--- config.mk ---
export PLATFORM = ihp-sg13g2
export DESIGN_NAME = seq_pattern_generator
export DESIGN_NICKNAME = d
export VERILOG_FILES = /design/src/rtl/seq_pattern_generator_pkg.sv /design/src/rtl/seq_bit_timer.sv /design/src/rtl/seq_pattern_generator.sv
export SDC_FILE = /design/constraint.sdc
export NUM_CORES = 1
export LEC_CHECK = 0
export ABC_AREA = 1
export BUFFER_PORTS_ARGS = -buffer_cell sg13g2_buf_1
export CAP_MARGIN = 20
export CORE_MARGIN = 18
export CORE_UTILIZATION = 32
export CTS_CLUSTER_DIAMETER = 50
export CTS_CLUSTER_SIZE = 5
export DETAILED_ROUTE_END_ITERATION = 8
export SETUP_SLACK_MARGIN = 0.1
export SLEW_MARGIN = 15
export SYNTH_ARGS = -nofsm -noshare
export SYNTH_HDL_FRONTEND = slang
export SYNTH_SLANG_ARGS = --single-unit
export TNS_END_PERCENT = 1
--- constraint.sdc ---
create_clock -name clk -period 6.3 [get_ports clk]
set_input_delay 0 -clock clk [delete_from_list [all_inputs] [get_ports clk]]
set_output_delay 0 -clock clk [all_outputs]
set_load 0.03 [all_outputs]
--- src/rtl/seq_pattern_generator_pkg.sv ---
// rtl/seq_pattern_generator_pkg.sv - shared encodings and constants for the serial pattern link
// Holds FSM state encodings, default pattern, PRBS-7 seed/taps and LED history width.
package seq_pattern_generator_pkg;

  typedef enum logic [1:0] {
    ST_IDLE  = 2'd0,
    ST_SHIFT = 2'd1,
    ST_GAP   = 2'd2,
    ST_DONE  = 2'd3
  } seq_state_t;

  localparam logic [4:0] DEFAULT_PATTERN = 5'b11010;
  localparam logic [6:0] PRBS7_SEED      = 7'h7F;
  localparam logic [6:0] PRBS7_TAPS      = 7'b1100000;
  localparam int         LED_W           = 5;

  // x^7 + x^6 + 1 Fibonacci step; the bit leaving s[6] is the emitted PRBS bit
  function automatic logic [6:0] prbs7_step(input logic [6:0] s);
    return {s[5:0], ^(s & PRBS7_TAPS)};
  endfunction

endpackage

--- src/rtl/seq_bit_timer.sv ---
// rtl/seq_bit_timer.sv - bit-period down-counter
// load restarts the period at div; tick marks the last clock of the period.
module seq_bit_timer #(
  parameter int DIV_W = 16
) (
  input  logic             clk,
  input  logic             rst_n,
  input  logic             load,
  input  logic [DIV_W-1:0] div,
  output logic             tick
);

  logic [DIV_W-1:0] cnt;

  always_ff @(posedge clk or negedge rst_n) begin
    if (!rst_n) begin
      cnt <= '0;
    end else if (load) begin
      cnt <= div;
    end else if (cnt != '0) begin
      cnt <= cnt - 1'b1;
    end
  end

  assign tick = (cnt == '0);

endmodule

--- src/rtl/seq_pattern_generator.sv ---
// rtl/seq_pattern_generator.sv - serial test-pattern transmitter, MSB first, with repeats and gaps
// Optional SEQ_GEN_PRBS_EN: gap bits come from a PRBS-7 LFSR instead of constant 0.
module seq_pattern_generator
  import seq_pattern_generator_pkg::*;
#(
  parameter int PAT_W = 5,
  parameter int CNT_W = 8,
  parameter int GAP_W = 4,
  parameter int DIV_W = 16
) (
  input  logic             clk,
  input  logic             rst_n,
  input  logic             start,
  input  logic             abort,
  input  logic [PAT_W-1:0] pattern,
  input  logic [CNT_W-1:0] rep_cnt,
  input  logic [GAP_W-1:0] gap_len,
  input  logic [DIV_W-1:0] bit_div,
  output logic             seq_out,
  output logic             bit_valid,
  output logic             busy,
  output logic             done,
  output logic [LED_W-1:0] LED_seq_out
);

  localparam int IDX_W = $clog2(PAT_W);
  localparam logic [IDX_W-1:0] IDX_MSB = IDX_W'(PAT_W - 1);

  seq_state_t       state, state_next;
  logic [PAT_W-1:0] sh_pat;
  logic [GAP_W-1:0] sh_gap, gap_left;
  logic [DIV_W-1:0] sh_div;
  logic [CNT_W-1:0] rep_left;
  logic [IDX_W-1:0] idx;
  logic             tick, emit, emit_val, gap_bit;
  logic             capture, idx_step, pat_end, gap_step, gap_emit;
  logic             last_bit, last_rep;

  assign last_bit = (idx == '0);
  // rep_left stays 0 in continuous mode, so the last repetition is never reached
  assign last_rep = (rep_left == CNT_W'(1));

`ifdef SEQ_GEN_PRBS_EN
  logic [6:0] lfsr;

  always_ff @(posedge clk or negedge rst_n) begin
    if (!rst_n) begin
      lfsr <= PRBS7_SEED;
    end else if (gap_emit) begin
      lfsr <= prbs7_step(lfsr);
    end
  end

  assign gap_bit = lfsr[6];
`else
  assign gap_bit = 1'b0;
`endif

  seq_bit_timer #(.DIV_W(DIV_W)) u_timer (
    .clk   (clk),
    .rst_n (rst_n),
    .load  (emit),
    .div   ((state == ST_IDLE) ? bit_div : sh_div),
    .tick  (tick)
  );

  always_comb begin
    state_next = state;
    emit       = 1'b0;
    emit_val   = 1'b0;
    capture    = 1'b0;
    idx_step   = 1'b0;
    pat_end    = 1'b0;
    gap_step   = 1'b0;
    gap_emit   = 1'b0;
    case (state)
      ST_IDLE: begin
        if (start && !abort) begin
          state_next = ST_SHIFT;
          capture    = 1'b1;
          emit       = 1'b1;
          emit_val   = pattern[PAT_W-1];
        end
      end
      ST_SHIFT: begin
        if (abort) begin
          state_next = ST_IDLE;
        end else if (tick) begin
          if (!last_bit) begin
            idx_step = 1'b1;
            emit     = 1'b1;
            emit_val = sh_pat[idx - 1'b1];
          end else begin
            pat_end = 1'b1;
            if (last_rep) begin
              state_next = ST_DONE;
            end else if (sh_gap != '0) begin
              state_next = ST_GAP;
              emit       = 1'b1;
              gap_emit   = 1'b1;
              emit_val   = gap_bit;
            end else begin
              emit     = 1'b1;
              emit_val = sh_pat[PAT_W-1];
            end
          end
        end
      end
      ST_GAP: begin
        if (abort) begin
          state_next = ST_IDLE;
        end else if (tick) begin
          gap_step = 1'b1;
          emit     = 1'b1;
          if (gap_left == GAP_W'(1)) begin
            state_next = ST_SHIFT;
            emit_val   = sh_pat[PAT_W-1];
          end else begin
            gap_emit = 1'b1;
            emit_val = gap_bit;
          end
        end
      end
      ST_DONE: state_next = ST_IDLE;
      default: state_next = ST_IDLE;
    endcase
  end

  always_ff @(posedge clk or negedge rst_n) begin
    if (!rst_n) begin
      state <= ST_IDLE;
    end else begin
      state <= state_next;
    end
  end

  always_ff @(posedge clk or negedge rst_n) begin
    if (!rst_n) begin
      seq_out     <= 1'b0;
      bit_valid   <= 1'b0;
      LED_seq_out <= '0;
      sh_pat      <= '0;
      sh_gap      <= '0;
      sh_div      <= '0;
      rep_left    <= '0;
      gap_left    <= '0;
      idx         <= '0;
    end else begin
      bit_valid <= emit;
      if (emit) begin
        seq_out     <= emit_val;
        LED_seq_out <= {LED_seq_out[LED_W-2:0], emit_val};
      end else if (state_next == ST_IDLE || state_next == ST_DONE) begin
        seq_out <= 1'b0;
      end
      if (capture) begin
        sh_pat   <= pattern;
        sh_gap   <= gap_len;
        sh_div   <= bit_div;
        rep_left <= rep_cnt;
        idx      <= IDX_MSB;
      end
      if (idx_step) idx <= idx - 1'b1;
      if (pat_end) begin
        idx      <= IDX_MSB;
        gap_left <= sh_gap;
        if (rep_left != '0) rep_left <= rep_left - 1'b1;
      end
      if (gap_step) gap_left <= gap_left - 1'b1;
    end
  end

  assign busy = (state == ST_SHIFT) || (state == ST_GAP);
  assign done = (state == ST_DONE);

endmodule

--- ihp-sg13g2_excerpts/config.mk ---
# Excerpt of ihp-sg13g2/config.mk
# A value set with ?= is a default, which the design's own settings replace.
export DONT_USE_CELLS += \
sg13g2_lgcp_1 \
sg13g2_sighold \
sg13g2_slgcp_1 \
sg13g2_dfrbp_2
export MIN_ROUTING_LAYER    ?= Metal2
export MAX_ROUTING_LAYER    ?= Metal5
--- ihp-sg13g2_excerpts/tech.lef ---
# Excerpt of ihp-sg13g2/lef/sg13g2_tech.lef
LAYER Metal2
  TYPE ROUTING ;
  DIRECTION VERTICAL ;
  PITCH 0.48 ;
  WIDTH 0.20 ;
END Metal2
LAYER Metal3
  TYPE ROUTING ;
  DIRECTION HORIZONTAL ;
  PITCH 0.42 ;
  WIDTH 0.20 ;
END Metal3
LAYER Metal4
  TYPE ROUTING ;
  DIRECTION VERTICAL ;
  PITCH 0.48 ;
  WIDTH 0.20 ;
END Metal4
LAYER Metal5
  TYPE ROUTING ;
  DIRECTION HORIZONTAL ;
  PITCH 0.42 ;
  WIDTH 0.20 ;
END Metal5
# Excerpt of ihp-sg13g2/lef/sg13g2_stdcell.lef
SITE CoreSite
  CLASS CORE ;
  SIZE 0.48 BY 3.78 ;
END CoreSite
--- ihp-sg13g2_excerpts/setRC.tcl ---
# Excerpt of ihp-sg13g2/setRC.tcl
# Resistance in kohm and capacitance in pF, per um of wire. Final timing uses extracted values instead.
set_layer_rc -layer Metal2 -resistance 2.53519E-03 -capacitance 1.69121E-04
set_layer_rc -layer Metal3 -resistance 1.54329E-03 -capacitance 1.82832E-04
set_layer_rc -layer Metal4 -resistance 6.31424E-04 -capacitance 1.66454E-04
set_layer_rc -layer Metal5 -resistance 6.84051E-04 -capacitance 8.57431E-05
set_wire_rc -signal -resistance 2.07259E-03 -capacitance 1.73072E-04
set_wire_rc -clock -resistance 2.48603E-03 -capacitance 1.44812E-04
--- ihp-sg13g2_excerpts/cells.lib ---
/* Excerpt of the cell library that the flow read, with its values unchanged. It holds, for a
   selection of cell families, the type with the most instances after synthesis of run 1. Some cells
   of the worst setup path after synthesis of run 1 are included. Some of that path's arcs have
   their delay table, in full. Further tables are examples, with their first few index points only.
   Everything else is left out. */
/* ihp-sg13g2/lib/sg13g2_stdcell_typ_1p20V_25C.lib */
library (sg13g2_stdcell_typ_1p20V_25C) {
  delay_model : table_lookup;
  capacitive_load_unit (1,pf);
  leakage_power_unit : "1pW";
  time_unit : "1ns";
  voltage_unit : "1V";
  nom_temperature : 25;
  nom_voltage : 1.2;
  operating_conditions (sg13g2_stdcell_typ_1p20V_25C) {
    process : 1;
    temperature : 25;
    voltage : 1.2;
  }
  power_lut_template (POWER_7x7ds1) {
    variable_1 : input_transition_time;
    variable_2 : total_output_net_capacitance;
  }
  lu_table_template (TIMING_DELAY_7x7ds1) {
    variable_1 : input_net_transition;
    variable_2 : total_output_net_capacitance;
  }
  power_lut_template (passive_POWER_7x1ds1) {
    variable_1 : input_transition_time;
  }
  cell (sg13g2_dfrbpq_1) {
    area : 48.9888;
    cell_leakage_power : 510.516;
    pin (Q) {
      direction : "output";
      function : "IQ";
      max_capacitance : 0.3;
    }
    pin (CLK) {
      direction : "input";
      capacitance : 0.00276968;
      internal_power () {
        rise_power (passive_POWER_7x1ds1) {
          index_1 ("0.0186, 0.0966");
          values ( \
            "0.0110468, 0.0106605" \
          );
        }
      }
    }
    pin (D) {
      direction : "input";
      capacitance : 0.00141962;
    }
    pin (RESET_B) {
      direction : "input";
      capacitance : 0.00508666;
    }
    ff (IQ,IQN) {
      clear : "RESET_B'";
      clocked_on : "CLK";
      next_state : "D";
    }
  }
  cell (sg13g2_nand2_1) {
    area : 7.2576;
    cell_leakage_power : 81.2456;
    pin (Y) {
      direction : "output";
      function : "!(A*B)";
      max_capacitance : 0.3;
      internal_power () {
        related_pin : "B";
        rise_power (POWER_7x7ds1) {
          index_1 ("0.0186, 0.0966, 0.174");
          index_2 ("0.001, 0.0234, 0.039");
          values ( \
            "0.00191815, 0.00206323, 0.00203896", \
            "0.00176814, 0.00192937, 0.00193448", \
            "0.00188254, 0.00186873, 0.00190522" \
          );
        }
      }
    }
    pin (A) {
      direction : "input";
      capacitance : 0.00288593;
    }
    pin (B) {
      direction : "input";
      capacitance : 0.00297812;
    }
  }
  cell (sg13g2_nand3_1) {
    area : 9.072;
    pin (Y) {
      direction : "output";
      function : "!(A*B*C)";
      max_capacitance : 0.3;
      timing () {
        related_pin : "A";
        timing_sense : negative_unate;
        timing_type : combinational;
        cell_rise (TIMING_DELAY_7x7ds1) {
          index_1 ("0.0186, 0.0966, 0.174, 0.3294, 0.6408, 1.263, 2.5074");
          index_2 ("0.001, 0.0234, 0.039, 0.0648, 0.108, 0.18, 0.3");
          values ( \
            "0.0256186, 0.0893872, 0.132626, 0.204086, 0.323584, 0.523091, 0.854981", \
            "0.0492942, 0.132368, 0.176997, 0.248766, 0.368561, 0.568178, 0.900278", \
            "0.0610425, 0.166523, 0.216295, 0.290763, 0.410918, 0.610094, 0.942383", \
            "0.0764684, 0.219743, 0.282208, 0.3685, 0.496372, 0.6983, 1.03041", \
            "0.093772, 0.296743, 0.380926, 0.493789, 0.64748, 0.868578, 1.20932", \
            "0.109851, 0.394886, 0.516224, 0.669968, 0.874703, 1.14801, 1.53438", \
            "0.116703, 0.512206, 0.685813, 0.909425, 1.19502, 1.56868, 2.06045" \
          );
        }
      }
    }
    pin (A) {
      direction : "input";
      capacitance : 0.00287977;
    }
    pin (B) {
      direction : "input";
      capacitance : 0.00300949;
    }
    pin (C) {
      direction : "input";
      capacitance : 0.00297917;
    }
  }
  cell (sg13g2_nor2_1) {
    area : 7.2576;
    cell_leakage_power : 82.9235;
    pin (Y) {
      direction : "output";
      function : "!(A+B)";
      max_capacitance : 0.3;
    }
    pin (A) {
      direction : "input";
      capacitance : 0.00304068;
    }
    pin (B) {
      direction : "input";
      capacitance : 0.00291906;
    }
  }
  cell (sg13g2_nor2_2) {
    area : 10.8864;
    pin (Y) {
      direction : "output";
      function : "!(A+B)";
      max_capacitance : 0.3;
      timing () {
        related_pin : "A";
        timing_sense : negative_unate;
        timing_type : combinational;
        cell_rise (TIMING_DELAY_7x7ds1) {
          index_1 ("0.0186, 0.0966, 0.174, 0.3294, 0.6408, 1.263, 2.5074");
          index_2 ("0.001, 0.0234, 0.039, 0.0648, 0.108, 0.18, 0.3");
          values ( \
            "0.0393946, 0.106203, 0.15156, 0.226241, 0.351065, 0.55913, 0.905332", \
            "0.0627281, 0.136898, 0.183051, 0.258155, 0.383367, 0.591488, 0.938075", \
            "0.0745904, 0.16073, 0.209575, 0.286174, 0.411712, 0.620061, 0.966714", \
            "0.0886413, 0.198483, 0.254663, 0.338018, 0.468399, 0.678387, 1.02547", \
            "0.103554, 0.253653, 0.325128, 0.424193, 0.570256, 0.792368, 1.14477", \
            "0.12346, 0.326083, 0.422011, 0.551189, 0.728166, 0.984079, 1.36435", \
            "0.151259, 0.4223, 0.551574, 0.725507, 0.961217, 1.27751, 1.72753" \
          );
        }
      }
    }
    pin (A) {
      direction : "input";
      capacitance : 0.00580332;
    }
    pin (B) {
      direction : "input";
      capacitance : 0.00560432;
    }
  }
}
-- After elaboration in Yosys (flattened, before gate mapping)
Index checks and enable logic that the tools add are counted.
- bits in registers: 65
- input bits: 37
- output and inout port bits: 9
- logic and storage cells: 90
- add/subtract/negate cells: 4
- magnitude comparators: 1
- equal/unequal tests: 6
- multiplexer cells: 53
- reduce and logical (&&, ||, !) cells: 15
- operator list (cell ; number):
    2-to-1 mux 16 bit ; 3
    2-to-1 mux 1 bit ; 29
    2-to-1 mux 8 bit ; 3
    2-to-1 mux 2 bit ; 9
    logical NOT 16 bit ; 1
    nonzero test 16 bit ; 1
    subtractor 16 x 1 -> 16 bit (second input constant) ; 1
    2-to-1 mux 3 bit ; 3
    == test 8 x 1 -> 1 bit (second input constant) ; 1
    2-to-1 mux 4 bit ; 2
    one-hot mux 2 bit (4 select lines) ; 1
    nonzero test 8 bit ; 1
    subtractor 8 x 1 -> 8 bit (second input constant) ; 1
    == test 2 bit (second input constant) ; 3
    one-hot mux 1 bit (3 select lines) ; 2
    nonzero test 2 bit ; 3
    == test 4 x 1 -> 1 bit (second input constant) ; 1
    logical NOT 2 bit ; 2
    < comparator 3 x 4 -> 1 bit (second input constant) ; 1
    nonzero test 4 bit ; 1
    subtractor 4 x 1 -> 4 bit (second input constant) ; 1
    binary-select mux 1 bit (select 3 bit) ; 1
    logical NOT 3 bit ; 1
    nonzero test 3 bit ; 1
    other kinds (5) ; 6

-- Logic depth before layout (Yosys ltp)
Gate-level depths: netlist of run 1.
- word-level depth: 11
- depth in mapped cells: 15
- mapped depth without buffers: 14

-- Cells and area by module
Synthesis of run 1 repeated with hierarchy kept, for this count alone.
- cells, all modules: 434
- area, all modules: 6299.6 um2
- modules (own cells, without submodules) (module ; times used ; cells an instance ; area each (um2) ; seq. area each (um2)):
    seq_pattern_generator ; 1 ; 317 ; 4635.8 ; 2400.5
    seq_bit_timer ; 1 ; 117 ; 1663.8 ; 783.8

-- Least setup slack after synthesis of run 1
OpenSTA, ideal clock, no wires.
- kind: register to register
- from: register u_timer.cnt[0]
- to: register LED_seq_out[2]
- setup time: 0.127 ns
- data arrival time: 1.897 ns
- required time: 6.173 ns
- path slack: 4.276 ns
- stages on the path, launching flop included: 16
- path buffers: 2
- clock period less this slack: 2.024 ns
- cells stage by stage: dfrbpq_1 -> nor2_2 -> nand4_1 -> nor3_2 -> nand4_1 -> nor3_2 -> nand3_1 -> nor3_2 -> nand2_2 -> nor2_2 -> inv_2 -> nand3_1 -> buf_8 -> buf_8 -> nand2_1 -> o21ai_1
- cells in the longest elaborated chain, start to end: 4
- elaborated cells between the ends (all ways): 6
- classes of those cells: 5 x mux; 1 x reduce/logical
- ends and longest elaborated chain (item ; line ; text):
    start: declaration ; seq_bit_timer.sv:13 ; logic [DIV_W-1:0] cnt;
    start signal: assignment ; seq_bit_timer.sv:19 ; cnt <= div;
    start signal: assignment ; seq_bit_timer.sv:21 ; cnt <= cnt - 1'b1;
    logical NOT 16 bit * ; seq_bit_timer.sv:25 ; assign tick = (cnt == '0);
    2-to-1 mux 1 bit (on tied branches) ; seq_pattern_generator.sv:112, seq_pattern_generator.sv:88 ;
    2-to-1 mux 1 bit (on tied branches) ; seq_pattern_generator.sv:110, seq_pattern_generator.sv:86 ;
    one-hot mux 1 bit (3 select lines) * ; seq_pattern_generator.sv:76 ; case (state)
    end signal: assignment ; seq_pattern_generator.sv:152 ; LED_seq_out <= {LED_seq_out[LED_W-2:0], emit_val};
    end: declaration ; seq_pattern_generator.sv:23 ; output logic [LED_W-1:0] LED_seq_out
Mark *: on every way between the ends. The rest lies on a longest branch, timed or not.
A chain may end at the register's enable or synchronous reset.

-- Final worst setup path of run 1
- from: register u_timer.cnt[0]
- to: register u_timer.cnt[5]
- cells in the longest elaborated chain, start to end: 5
- elaborated cells between the ends (all ways): 11
- classes of those cells: 1 x add/sub; 7 x mux; 3 x reduce/logical
- ends and longest elaborated chain (item):
    branches (longest 5 deep; another with subtractor 16 x 1 -> 16 bit)
Parallel ways; which one is timed is not known. The select of a mux whose other input is x is not followed.

-- Cells and area after synthesis of run 1, for the excerpt's cell types
- cells by type (cell ; number ; total area (um2)):
    dfrbpq_1 ; 65 ; 3184.3
    nand2_1 ; 64 ; 464.5
    nor2_1 ; 54 ; 391.9
    nand3_1 ; 15 ; 136.1
    nor2_2 ; 5 ; 54.4
    other types (23) ; 210 ; 2008.3
    all cells ; 413 ; 6239.5

-- Cell delays on the worst setup path before layout of run 1
OpenSTA, ideal clock, no wires.
- kind: register to register
- clock arrival at the launching flip-flop: 0.0000 ns
- arcs (cell ; pins ; edges ; slew at the input (ns) ; load capacitance (pF) ; arc delay (ns)):
    dfrbpq_1 ; CLK->Q ; rise->fall ; 0.0000 ; 0.0109 ; 0.1696
    nor2_2 ; A->Y ; fall->rise ; 0.0429 ; 0.0174 ; 0.0972
    nand4_1 ; A->Y ; rise->fall ; 0.0906 ; 0.0135 ; 0.1850
    nor3_2 ; C->Y ; fall->rise ; 0.1862 ; 0.0174 ; 0.1686
    nand4_1 ; A->Y ; rise->fall ; 0.1630 ; 0.0164 ; 0.2354
    nor3_2 ; C->Y ; fall->rise ; 0.2232 ; 0.0109 ; 0.1426
    nand3_1 ; A->Y ; rise->fall ; 0.1317 ; 0.0167 ; 0.1866
    nor3_2 ; C->Y ; fall->rise ; 0.1701 ; 0.0226 ; 0.1908
    nand2_2 ; A->Y ; rise->fall ; 0.1901 ; 0.0138 ; 0.1038
    nor2_2 ; B->Y ; fall->rise ; 0.0798 ; 0.0121 ; 0.0861
    inv_2 ; A->Y ; rise->fall ; 0.0763 ; 0.0054 ; 0.0371
    nand3_1 ; A->Y ; fall->rise ; 0.0246 ; 0.0087 ; 0.0499
    buf_8 ; A->X ; rise->rise ; 0.0591 ; 0.0408 ; 0.0912
    buf_8 ; A->X ; rise->rise ; 0.0353 ; 0.0294 ; 0.0751
    nand2_1 ; A->Y ; rise->fall ; 0.0288 ; 0.0031 ; 0.0423
    o21ai_1 ; B1->Y ; fall->rise ; 0.0465 ; 0.0014 ; 0.0363
- data arrival time: 1.8974 ns
- required time: 6.1734 ns
- path slack: 4.2760 ns

==> flow_metrics.py, run 1 <==
metrics = {
    "setup_path": {
        "end_kind": "register",
        "r2r_start": "u_timer.cnt[0]",
        "critPathMaxFanout": 8,
        "cp_cell_sequence": "nor2_2, nand4_1, nor3_2, nand4_1, nor3_2, nand3_1, nor3_2, nand2_2, nor2_2, inv_2, nand3_1, buf_1, buf_1, buf_1, nand2_1, o21ai_1",
        "arrival_ns": 2.97,
        "slowest_delay_ns": 0.28,
        "rr_worst_depth": 16,
        "rrSetupSlack_ns": 3.49,
        "reg2reg_to": "u_timer.cnt[5]",
        "start_kind": "register",
        "crit_required_ns": 6.46,
        "crit_type": "register to register",
        "crit_path_top_delay_cell": "nand4_1",
    },
    "global_routing": {
        "grt_antenna_before_repair": 0,
        "grt.busiest_layer": "Metal2",
        "grt_pass1_wl_mm": 18.6,
        "track_usage": 0.0524,
        "gr-usage-metal4": 0,
        "grt_use_metal3": 0.0809,
        "grt_use_metal2": 0.135,
        "grt_start_max_net_pins": 17,
        "grt_overflow": 0,
        "grt_pass1_vias": 3104,
    },
    "die": {
        "fp-row-count": 36,
        "core_sq_mm": 0.0189,
        "die_area_sq_mm": 0.0308,
        "dieWidth_um": 176,
        "die_y_um": 176,
        "ioPinCount": 46,
        "num_tap_cells": 0,
        "start_util": 0.329,
    },
    "detailed_routing": {
        "firstDrtPassIters": 4,
        "vias_per_cell": 5.60,
        "drc_errors": 0,
        "metal4_length_um": 304,
        "wl_per_cell_um": 20.7,
        "dr_wl_metal3_mm": 4.66,
        "dr_total_vias": 3014,
        "drt_iter0_markers": 128,
        "routed_wirelength_mm": 11.1,
        "drt.antenna.violating_nets": 0,
        "wl_metal2_mm": 6.18,
    },
    "logic_synthesis": {
        "syn_area_sq_mm": 0.00624,
        "synth_top_area_cell": "dfrbpq_1",
        "ys.warnings.count": 1,
        "ys_ff_latch": 65,
        "yosysSeqAreaShare": 0.510,
        "yosysMostFrequentCell": "dfrbpq_1",
        "synth_top_flop_cell": "dfrbpq_1",
        "netlist_instances": 413,
        "netlist.area_leader.share": 0.510,
        "ys_types": 28,
        "syn_avg_cell_area_sq_um": 15.1,
        "yosys-top-cells-count": "dfrbpq_1, nand2_1, nor2_1",
        "synthTopCellsByArea": "dfrbpq_1, nand2_1, a21oi_1",
        "synth.net_count": 450,
    },
    "power_and_ir_drop": {
        "swShare": 0.202,
        "comb_power_share": 0.128,
        "power.share.clock": 0.379,
        "power.switching_mw": 0.288,
        "p_seq_frac": 0.493,
        "leakage_nw": 737,
        "power_mw": 1.43,
        "p_int_mw": 1.14,
        "power_per_cell_area_mw_per_mm2": 179,
        "ir_drop_uv": 2550,
    },
    "timing": {
        "whs_ns": 0.0146,
        "drv_slew": 0,
        "period_share": 0.446,
        "finalSetupTns_ns": 0,
        "relSlewSlack": 0.868,
        "timing.final.ws_setup_ns": 3.49,
        "finalSetupViolCount": 0,
        "fin_crit_ns": 2.81,
        "rsz0062_at_grt": "false",
        "timing.final.hold_violations": 0,
        "tightestPinTransition_ns": 0.330,
        "drv_fanout": 1,
        "max_freq_ghz": 0.356,
        "skew_ns": 0.00649,
    },
    "clock_tree": {
        "clock_path_buffers": 2,
        "numCtsBuffers": 17,
        "clkTransAtPathRegs_ns": 0.03,
        "cts_sinks": 65,
        "clock_latency_ns": 0.29,
        "ctsResizeCount": 0,
        "clockRootBuffer": "buf_8",
        "cts_tree": "done",
        "htreeDepth": 4,
    },
    "final_layout": {
        "diodes": 0,
        "nets": 562,
        "layout.cells.non_filler": 538,
        "finish.utilization": 0.420,
        "stdcell_area_sq_mm": 0.00796,
        "syn_to_final_growth_pct": 27.6,
        "drive_above_1_share": 0.0613,
    },
    "status": {
        "status": "complete, but fails checks",
        "violations": "fanout limit",
    },
    "job": {
        "drv_cap": 0,
    },
    "min_path": {
        "min_path_type": "primary input to async pin",
    },
    "placed_design": {
        "place_area_sq_mm": 0.00659,
        "dp_hpwl_mm": 8.47,
        "place_ws_ns": 3.50,
        "place_congestion": 0.489,
        "dp_cells": 473,
        "port_buffers": 45,
    },
}
-- worst max path at each step --
stage,slack [ns],from,to
final,3.49,u_timer.cnt[0],u_timer.cnt[5]
after global routing,3.13,u_timer.cnt[0],u_timer.cnt[5]
after CTS,3.48,u_timer.cnt[0],u_timer.cnt[5]
after detailed placement,3.50,u_timer.cnt[0],u_timer.cnt[3]
after global placement,3.72,u_timer.cnt[0],u_timer.cnt[7]
after floorplan,4.28,u_timer.cnt[0],LED_seq_out[2]
-- worst max-delay path, delay by kind of cell (launching register included) --
| kind | cells | cell delay [ns] |
|---|---|---|
| and+or+nand+nor | 11 | 1.88 |
| buffers and inverters | 4 | 0.55 |
| DFF | 1 | 0.19 |
| AOI/OAI and AO/OA | 1 | 0.05 |
-- flip-flops by register name, indices dropped and copies added, names as in the netlist --
register,flops
sh_pat,5
sh_gap,4
idx,3
gap_left,4
sh_div,16
state,2
bit_valid,1
rep_left,8
seq_out,1
u_timer.cnt,16
LED_seq_out,5
-- routing by layer --
metal	vias to the layer above	share of wire
Metal1	1628	-
Metal2	1327	0.55
Metal3	59	0.42
Metal4	0	0.027
Metal5	-	0
-- what timing repair did --
item	4_1_cts	5_1_grt
endpoints found under the hold margin	46	0
setup buffers	0	0
endpoints found under the setup margin	0	0
hold buffers	33	0
-- final cells by class --
cell class	instances	area, sq um
Clock buffer	17	749
Clock inverter	15	81.6
Fill cell	1163	11000
Inverter	52	285
Multi-Input combinational cell	281	2580
Sequential cell	65	3180
Timing Repair Buffer	108	1080
-- power groups by stage --
stage	sequential (mW)	clock (mW)	combinational [mW]
finish	0.704	0.541	0.183
global route	0.712	0.569	0.209
CTS	0.705	0.549	0.186
detailed placement	0.709	0	0.172
global placement	0.707	0	0.170
floorplan	0.708	0	0.123
-- logic make-up after synthesis --
family	Yosys count	synth area share
simple gates	169	0.221
compound gates	92	0.142
buf+inv	67	0.0762
flops	65	0.510
xor+xnor	13	0.0302
mux	7	0.0204
-- cell usage in the layout (no fill, tap or decap), types with 4 or more instances in the layout --
cell and instances:
buf_16 16, xnor2_1 9, xor2_1 4, dlygate4sd3_1 33, nor2_1 54, inv_1 66
dfrbpq_1 65, nor2_2 5, a22oi_1 7, o21ai_1 33, buf_1 75, mux2_1 7
nand2b_1 6, a21oi_1 44, nor2b_1 5, a21o_1 4, nor4_1 4, nand3_1 15
nand2_1 64
No activity file was read; power rests on OpenSTA's default activity.
==> inputs of run 2 (changes only) <==
- clock period: 6.3 -> 2.47 ns (I/O delays scaled with it)
==> run 2 against run 1 <==
Effect of this change:
- the run still ends with fanout limit unresolved
- critical path type unchanged
- fmax increased by 27%
- register-to-register slack got worse by 3.2 ns
- total power increased to 2.6 times the previous value
- setup slack got worse by 3.2 ns
- clock power increased to 2.6 times the previous value
- combinational power increased to 2.7 times the previous value
- sequential share of layout area decreased by 0.93 points
==> flow_metrics.py, run 2 (synthesis gave the netlist of run 1 again) <==
metrics = {
    "timing": {
        "timing.final.hold_violations": 0,
        "whs_ns": 0.103,
        "tightestPinTransition_ns": 0.304,
        "drv_slew": 0,
        "drv_fanout": 1,
        "finalSetupViolCount": 0,
        "max_freq_ghz": 0.453,
        "finalSetupTns_ns": 0,
        "rsz0062_at_grt": "true",
        "period_share": 0.893,
        "skew_ns": 0.00380,
        "relSlewSlack": 0.879,
        "fin_crit_ns": 2.21,
    },
    "power_and_ir_drop": {
        "ir_drop_uv": 3180,
        "power.switching_mw": 0.742,
        "leakage_nw": 732,
        "power_mw": 3.66,
        "p_seq_frac": 0.490,
        "power.share.clock": 0.378,
        "comb_power_share": 0.132,
        "power_per_cell_area_mw_per_mm2": 449,
        "swShare": 0.203,
        "p_int_mw": 2.92,
    },
    "die": {
        "start_util": 0.329,
        "ioPinCount": 46,
        "fp-row-count": 36,
        "die_area_sq_mm": 0.0308,
        "die_y_um": 176,
        "num_tap_cells": 0,
        "dieWidth_um": 176,
        "core_sq_mm": 0.0189,
    },
    "global_routing": {
        "grt_overflow": 0,
        "grt_start_max_net_pins": 17,
        "grt_pass1_vias": 3102,
        "track_usage": 0.0530,
        "grt_pass1_wl_mm": 18.7,
        "grt_antenna_before_repair": 0,
    },
    "clock_tree": {
        "clockRootBuffer": "buf_8",
        "clock_path_buffers": 2,
        "cts_sinks": 65,
        "clkTransAtPathRegs_ns": 0.03,
        "clock_latency_ns": 0.29,
        "cts_tree": "done",
        "htreeDepth": 4,
        "numCtsBuffers": 17,
    },
    "final_layout": {
        "syn_to_final_growth_pct": 30.7,
        "mostFrequentLayoutCell": "buf_1",
        "nets": 581,
        "reg_top3": "sh_div x16, u_timer.cnt x16, rep_left x8",
        "diodes": 0,
        "final_cell_mix": "buf_1, inv_1, dfrbpq_1, nand2_1, nor2_1",
        "multi_input_area_sq_mm": 0.00258,
        "n_fill_cell": 1135,
        "drive_above_1_share": 0.0682,
        "regArea_sq_mm": 0.00318,
    },
    "setup_path": {
        "cp.buffers_inverters": 3,
        "rrSetupSlack_ns": 0.26,
        "rr_worst_depth": 16,
        "critPathMaxFanout": 8,
        "arrival_ns": 2.37,
        "crit_cells": 16,
        "r2r_start": "u_timer.cnt[0]",
        "crit_type": "register to register",
        "slowest_delay_ns": 0.19,
        "cpLargestDelayFamily": "simple AND/OR/NAND/NOR gates",
        "crit_required_ns": 2.64,
        "end_kind": "register",
        "crit_path_top_delay_cell": "dfrbpq_1",
        "cp_cell_sequence": "nor2_2, nand4_1, buf_2, nor3_2, nand4_1, nor3_2, nand3_1, nor2_2, nand2_2, nor2b_2, nand2_1, nand3_1, buf_8, buf_1, nand2_1, o21ai_1",
        "start_kind": "register",
        "reg2reg_to": "u_timer.cnt[6]",
    },
    "detailed_routing": {
        "wl_per_cell_um": 20.5,
        "drt.antenna.violating_nets": 0,
        "drt_iter0_markers": 163,
        "drc_errors": 0,
        "routed_wirelength_mm": 11.4,
        "dr_total_vias": 3112,
        "dr_wl_metal3_mm": 4.80,
        "vias_per_cell": 5.59,
        "wl_metal2_mm": 6.33,
        "metal4_length_um": 276,
        "firstDrtPassIters": 4,
    },
    "placed_design": {
        "port_buffers": 45,
        "place_congestion": 0.489,
        "dp_hpwl_mm": 8.42,
    },
    "min_path": {
        "worstHoldEndpoint": "state[0]",
        "min_path_type": "primary input to register",
        "hold_depth": 6,
        "min_from": "abort",
    },
    "job": {
        "drv_cap": 0,
    },
    "status": {
        "status": "complete, but fails checks",
        "violations": "fanout limit",
    },
}
## run 2: changes by cell type in the layout (fill, tap and decap cells not counted)
cell / change
buf_1: +14
buf_2: +2
buf_8: +3
## run 2: layout make-up
type	count	area share
clock buffers	17	0.0919
clock inverters	15	0.0100
inverters	52	0.0349
repair buffers	127	0.156
multi-input cells	281	0.316
flip-flops and latches	65	0.391
## run 2: worst max-delay path by stage
| stage | from | endpoint | slack, ns |
|---|---|---|---|
| 3_5_place_dp | u_timer.cnt[0] | u_timer.cnt[6] | 0.21 |
| 5_1_grt | u_timer.cnt[0] | rep_left[2] | 0.04 |
| 3_3_place_gp | u_timer.cnt[0] | u_timer.cnt[6] | 0.33 |
| 6_report | u_timer.cnt[0] | u_timer.cnt[6] | 0.26 |
| 2_1_floorplan | u_timer.cnt[0] | LED_seq_out[2] | 0.45 |
| 4_1_cts | u_timer.cnt[0] | u_timer.cnt[6] | 0.21 |
## run 2: power by group through the flow
| stage | sequential, mW | clock (mW) | combinational [mW] |
|---|---|---|---|
| 2_1_floorplan | 1.81 | 0 | 0.312 |
| 3_3_place_gp | 1.80 | 0 | 0.432 |
| 3_5_place_dp | 1.81 | 0 | 0.439 |
| 4_1_cts | 1.80 | 1.40 | 0.474 |
| 5_1_grt | 1.82 | 1.45 | 0.549 |
| 6_report | 1.80 | 1.38 | 0.485 |
## run 2: layer usage
metal / up-vias / part of all wire / global-route usage
Metal5: - / 0 / 0
Metal4: 0 / 0.024 / 0
Metal3: 64 / 0.42 / 0.0807
Metal2: 1375 / 0.55 / 0.138
Metal1: 1673 / - / -
## run 2: per-stage QoR
| stage | cell area [sq um] | util | setup slack [ns] | instances |
|---|---|---|---|---|
| finish | 8150 | 0.430 | 0.263 | 557 |
| global route | 8150 | 0.430 | 0.0360 | 557 |
| CTS | 8060 | 0.426 | 0.211 | 545 |
| detailed placement | 6690 | 0.353 | 0.214 | 480 |
| global placement | 6690 | 0.353 | 0.331 | 480 |
| floorplan | 6240 | - | 0.446 | 413 |
## run 2: timing repair
| item | 4_1_cts | 5_1_grt |
|---|---|---|
| setup buffers | 0 | 12 |
| hold buffers | 33 | 0 |
| hold endpoints to repair | 47 | 0 |
| endpoints found under the setup margin | 0 | 28 |
| resized for setup | 0 | 1 |
## run 2: worst register-to-register path, stage delays in order, from the launching register on
cell,delay (ns)
dfrbpq_1,0.19
nor2_2,0.10
nand4_1,0.14
buf_2,0.12
nor3_2,0.13
nand4_1,0.18
nor3_2,0.16
nand3_1,0.19
nor2_2,0.10
nand2_2,0.12
nor2b_2,0.13
nand2_1,0.07
nand3_1,0.13
buf_8,0.13
buf_1,0.09
nand2_1,0.06
o21ai_1,0.04
==> inputs of run 3 (changes only) <==
- CTS_BUF_LIST: unset -> sg13g2_buf_2
==> run 3 against run 2 <==
Effect of this change:
- the flow still finishes with violations (fanout limit)
- sequential share of layout area up 3.1 points
- clock power down 71%
- total power down 27%
- cell area down 7.3%
- critical path depth unchanged
- routed wire length down 0.33%
- die area unchanged
- largest cell class unchanged
==> flow_metrics.py, run 3 (synthesis gave the netlist of run 1 again) <==
metrics = {
    "detailed_routing": {
        "wl_metal2_mm": 6.32,
        "routed_wirelength_mm": 11.4,
        "dr_total_vias": 3077,
        "drt.antenna.violating_nets": 0,
        "dr_wl_metal3_mm": 4.78,
        "metal4_length_um": 262,
        "vias_per_cell": 5.52,
        "drt_iter0_markers": 177,
        "drc_errors": 0,
        "wl_per_cell_um": 20.4,
        "firstDrtPassIters": 4,
    },
    "status": {
        "violations": "fanout limit",
        "status": "complete, but fails checks",
    },
    "final_layout": {
        "nets": 581,
        "reg_top3": "sh_div x16, u_timer.cnt x16, rep_left x8",
        "syn_to_final_growth_pct": 21.1,
        "final_cell_mix": "buf_1, inv_1, dfrbpq_1, nand2_1, nor2_1",
        "drive_above_1_share": 0.0682,
        "diodes": 0,
        "mostFrequentLayoutCell": "buf_1",
    },
    "timing": {
        "fin_crit_ns": 2.22,
        "period_share": 0.898,
        "drv_fanout": 1,
        "drv_slew": 0,
        "skew_ns": 0.00863,
        "timing.final.hold_violations": 0,
        "finalSetupTns_ns": 0,
        "tightestPinTransition_ns": 0.307,
        "max_freq_ghz": 0.451,
        "relSlewSlack": 0.878,
        "finalSetupViolCount": 0,
        "rsz0062_at_grt": "false",
        "whs_ns": 0.0705,
    },
    "min_path": {
        "min_path_type": "primary input to register",
    },
    "global_routing": {
        "track_usage": 0.0518,
        "grt_start_max_net_pins": 17,
        "grt_overflow": 0,
        "grt_pass1_wl_mm": 18.4,
        "grt_pass1_vias": 3081,
        "grt_antenna_before_repair": 0,
    },
    "setup_path": {
        "slowest_delay_ns": 0.20,
        "crit_path_top_delay_cell": "dfrbpq_1",
        "arrival_ns": 2.41,
        "start_kind": "register",
        "cp_cell_sequence": "nor2_2, nand4_1, buf_2, nor3_2, nand4_1, nor3_2, nand3_1, nor2_2, nand2_2, nor2b_2, nand2_1, nand3_1, buf_8, buf_1, nand2_1, o21ai_1",
        "critPathMaxFanout": 8,
        "end_kind": "register",
        "crit_type": "register to register",
        "crit_required_ns": 2.66,
    },
    "clock_tree": {
        "cts_sinks": 65,
        "clockRootBuffer": "buf_2",
        "clock_path_buffers": 2,
        "clkTransAtPathRegs_ns": 0.06,
        "htreeDepth": 4,
        "cts_tree": "done",
        "clock_latency_ns": 0.32,
        "numCtsBuffers": 17,
    },
    "placed_design": {
        "place_congestion": 0.489,
        "dp_hpwl_mm": 8.42,
        "port_buffers": 45,
    },
    "die": {
        "dieWidth_um": 176,
        "num_tap_cells": 0,
        "core_sq_mm": 0.0189,
        "die_y_um": 176,
        "start_util": 0.329,
        "fp-row-count": 36,
        "ioPinCount": 46,
        "die_area_sq_mm": 0.0308,
    },
    "power_and_ir_drop": {
        "power_per_cell_area_mw_per_mm2": 354,
        "ir_drop_uv": 3700,
        "leakage_nw": 748,
    },
    "job": {
        "drv_cap": 0,
    },
}
## run 3: changes by cell type in the layout (fill, tap and decap cells not counted)
cell,before,now
buf_2,2,19
buf_16,16,0
buf_8,4,3
## run 3: final cells by class
type	instances	area, sq um
clock buffer	17	154
clock inverter	15	81.6
fill	1196	11400
inverter	52	285
multi-input combinational	281	2580
sequential	65	3180
timing repair buffer	127	1270
## run 3: worst paths after layout
| path | startpoint | endpoint | slack (ns) | cells after the start |
|---|---|---|---|---|
| hold / removal | abort | state[0] | 0.07 | 6 |
| min in group asynchronous | rst_n | sh_gap[3] | 0.10 | 2 |
| hold reg to reg | LED_seq_out[4] | LED_seq_out[4] | 0.31 | 2 |
| setup / recovery | u_timer.cnt[1] | u_timer.cnt[6] | 0.25 | 16 |
| setup reg to reg | u_timer.cnt[1] | u_timer.cnt[6] | 0.25 | 16 |
| max in group asynchronous | rst_n | state[1] | 1.76 | 4 |
## run 3: routing by layer
metal | vias up | share of wire | GRT usage
Metal2 | 1354 | 0.56 | 0.131
Metal3 | 54 | 0.42 | 0.0814
Metal1 | 1667 | - | -
Metal4 | 2 | 0.023 | 0
Metal5 | - | 0.00053 | 0
## run 3: per-stage QoR
step                instance area (sq um)  total power [mW]  utilization  setup slack (ns)  std cells
floorplan                            6240              2.12            -             0.446        413
global placement                     6690              2.23        0.353             0.331        480
finish                               7560              2.67        0.399             0.251        557
detailed placement                   6690              2.25        0.353             0.214        480
global route                         7560              2.82        0.399            0.0428        557
CTS                                  7470              2.68        0.394             0.201        545
## run 3: worst max-delay path, delay by kind of cell (launching register included)
family | cells | cell delay (ns)
flip-flops | 1 | 0.20
AND/OR/NAND/NOR | 12 | 1.51
AO/OA/AOI/OAI | 1 | 0.04
buffers and inverters | 3 | 0.33
## run 3: report_power, final
group          internal, mW  switching (mW)
clock                 0.152           0.252
combinational         0.229           0.257
sequential             1.69          0.0885
total                  2.08           0.598
## run 3: timing repair
item,4_1_cts,5_1_grt
endpoints found under the setup margin,0,27
endpoints found under the hold margin,49,0
setup buffers,0,12
hold buffers,33,0
resized for setup,0,1
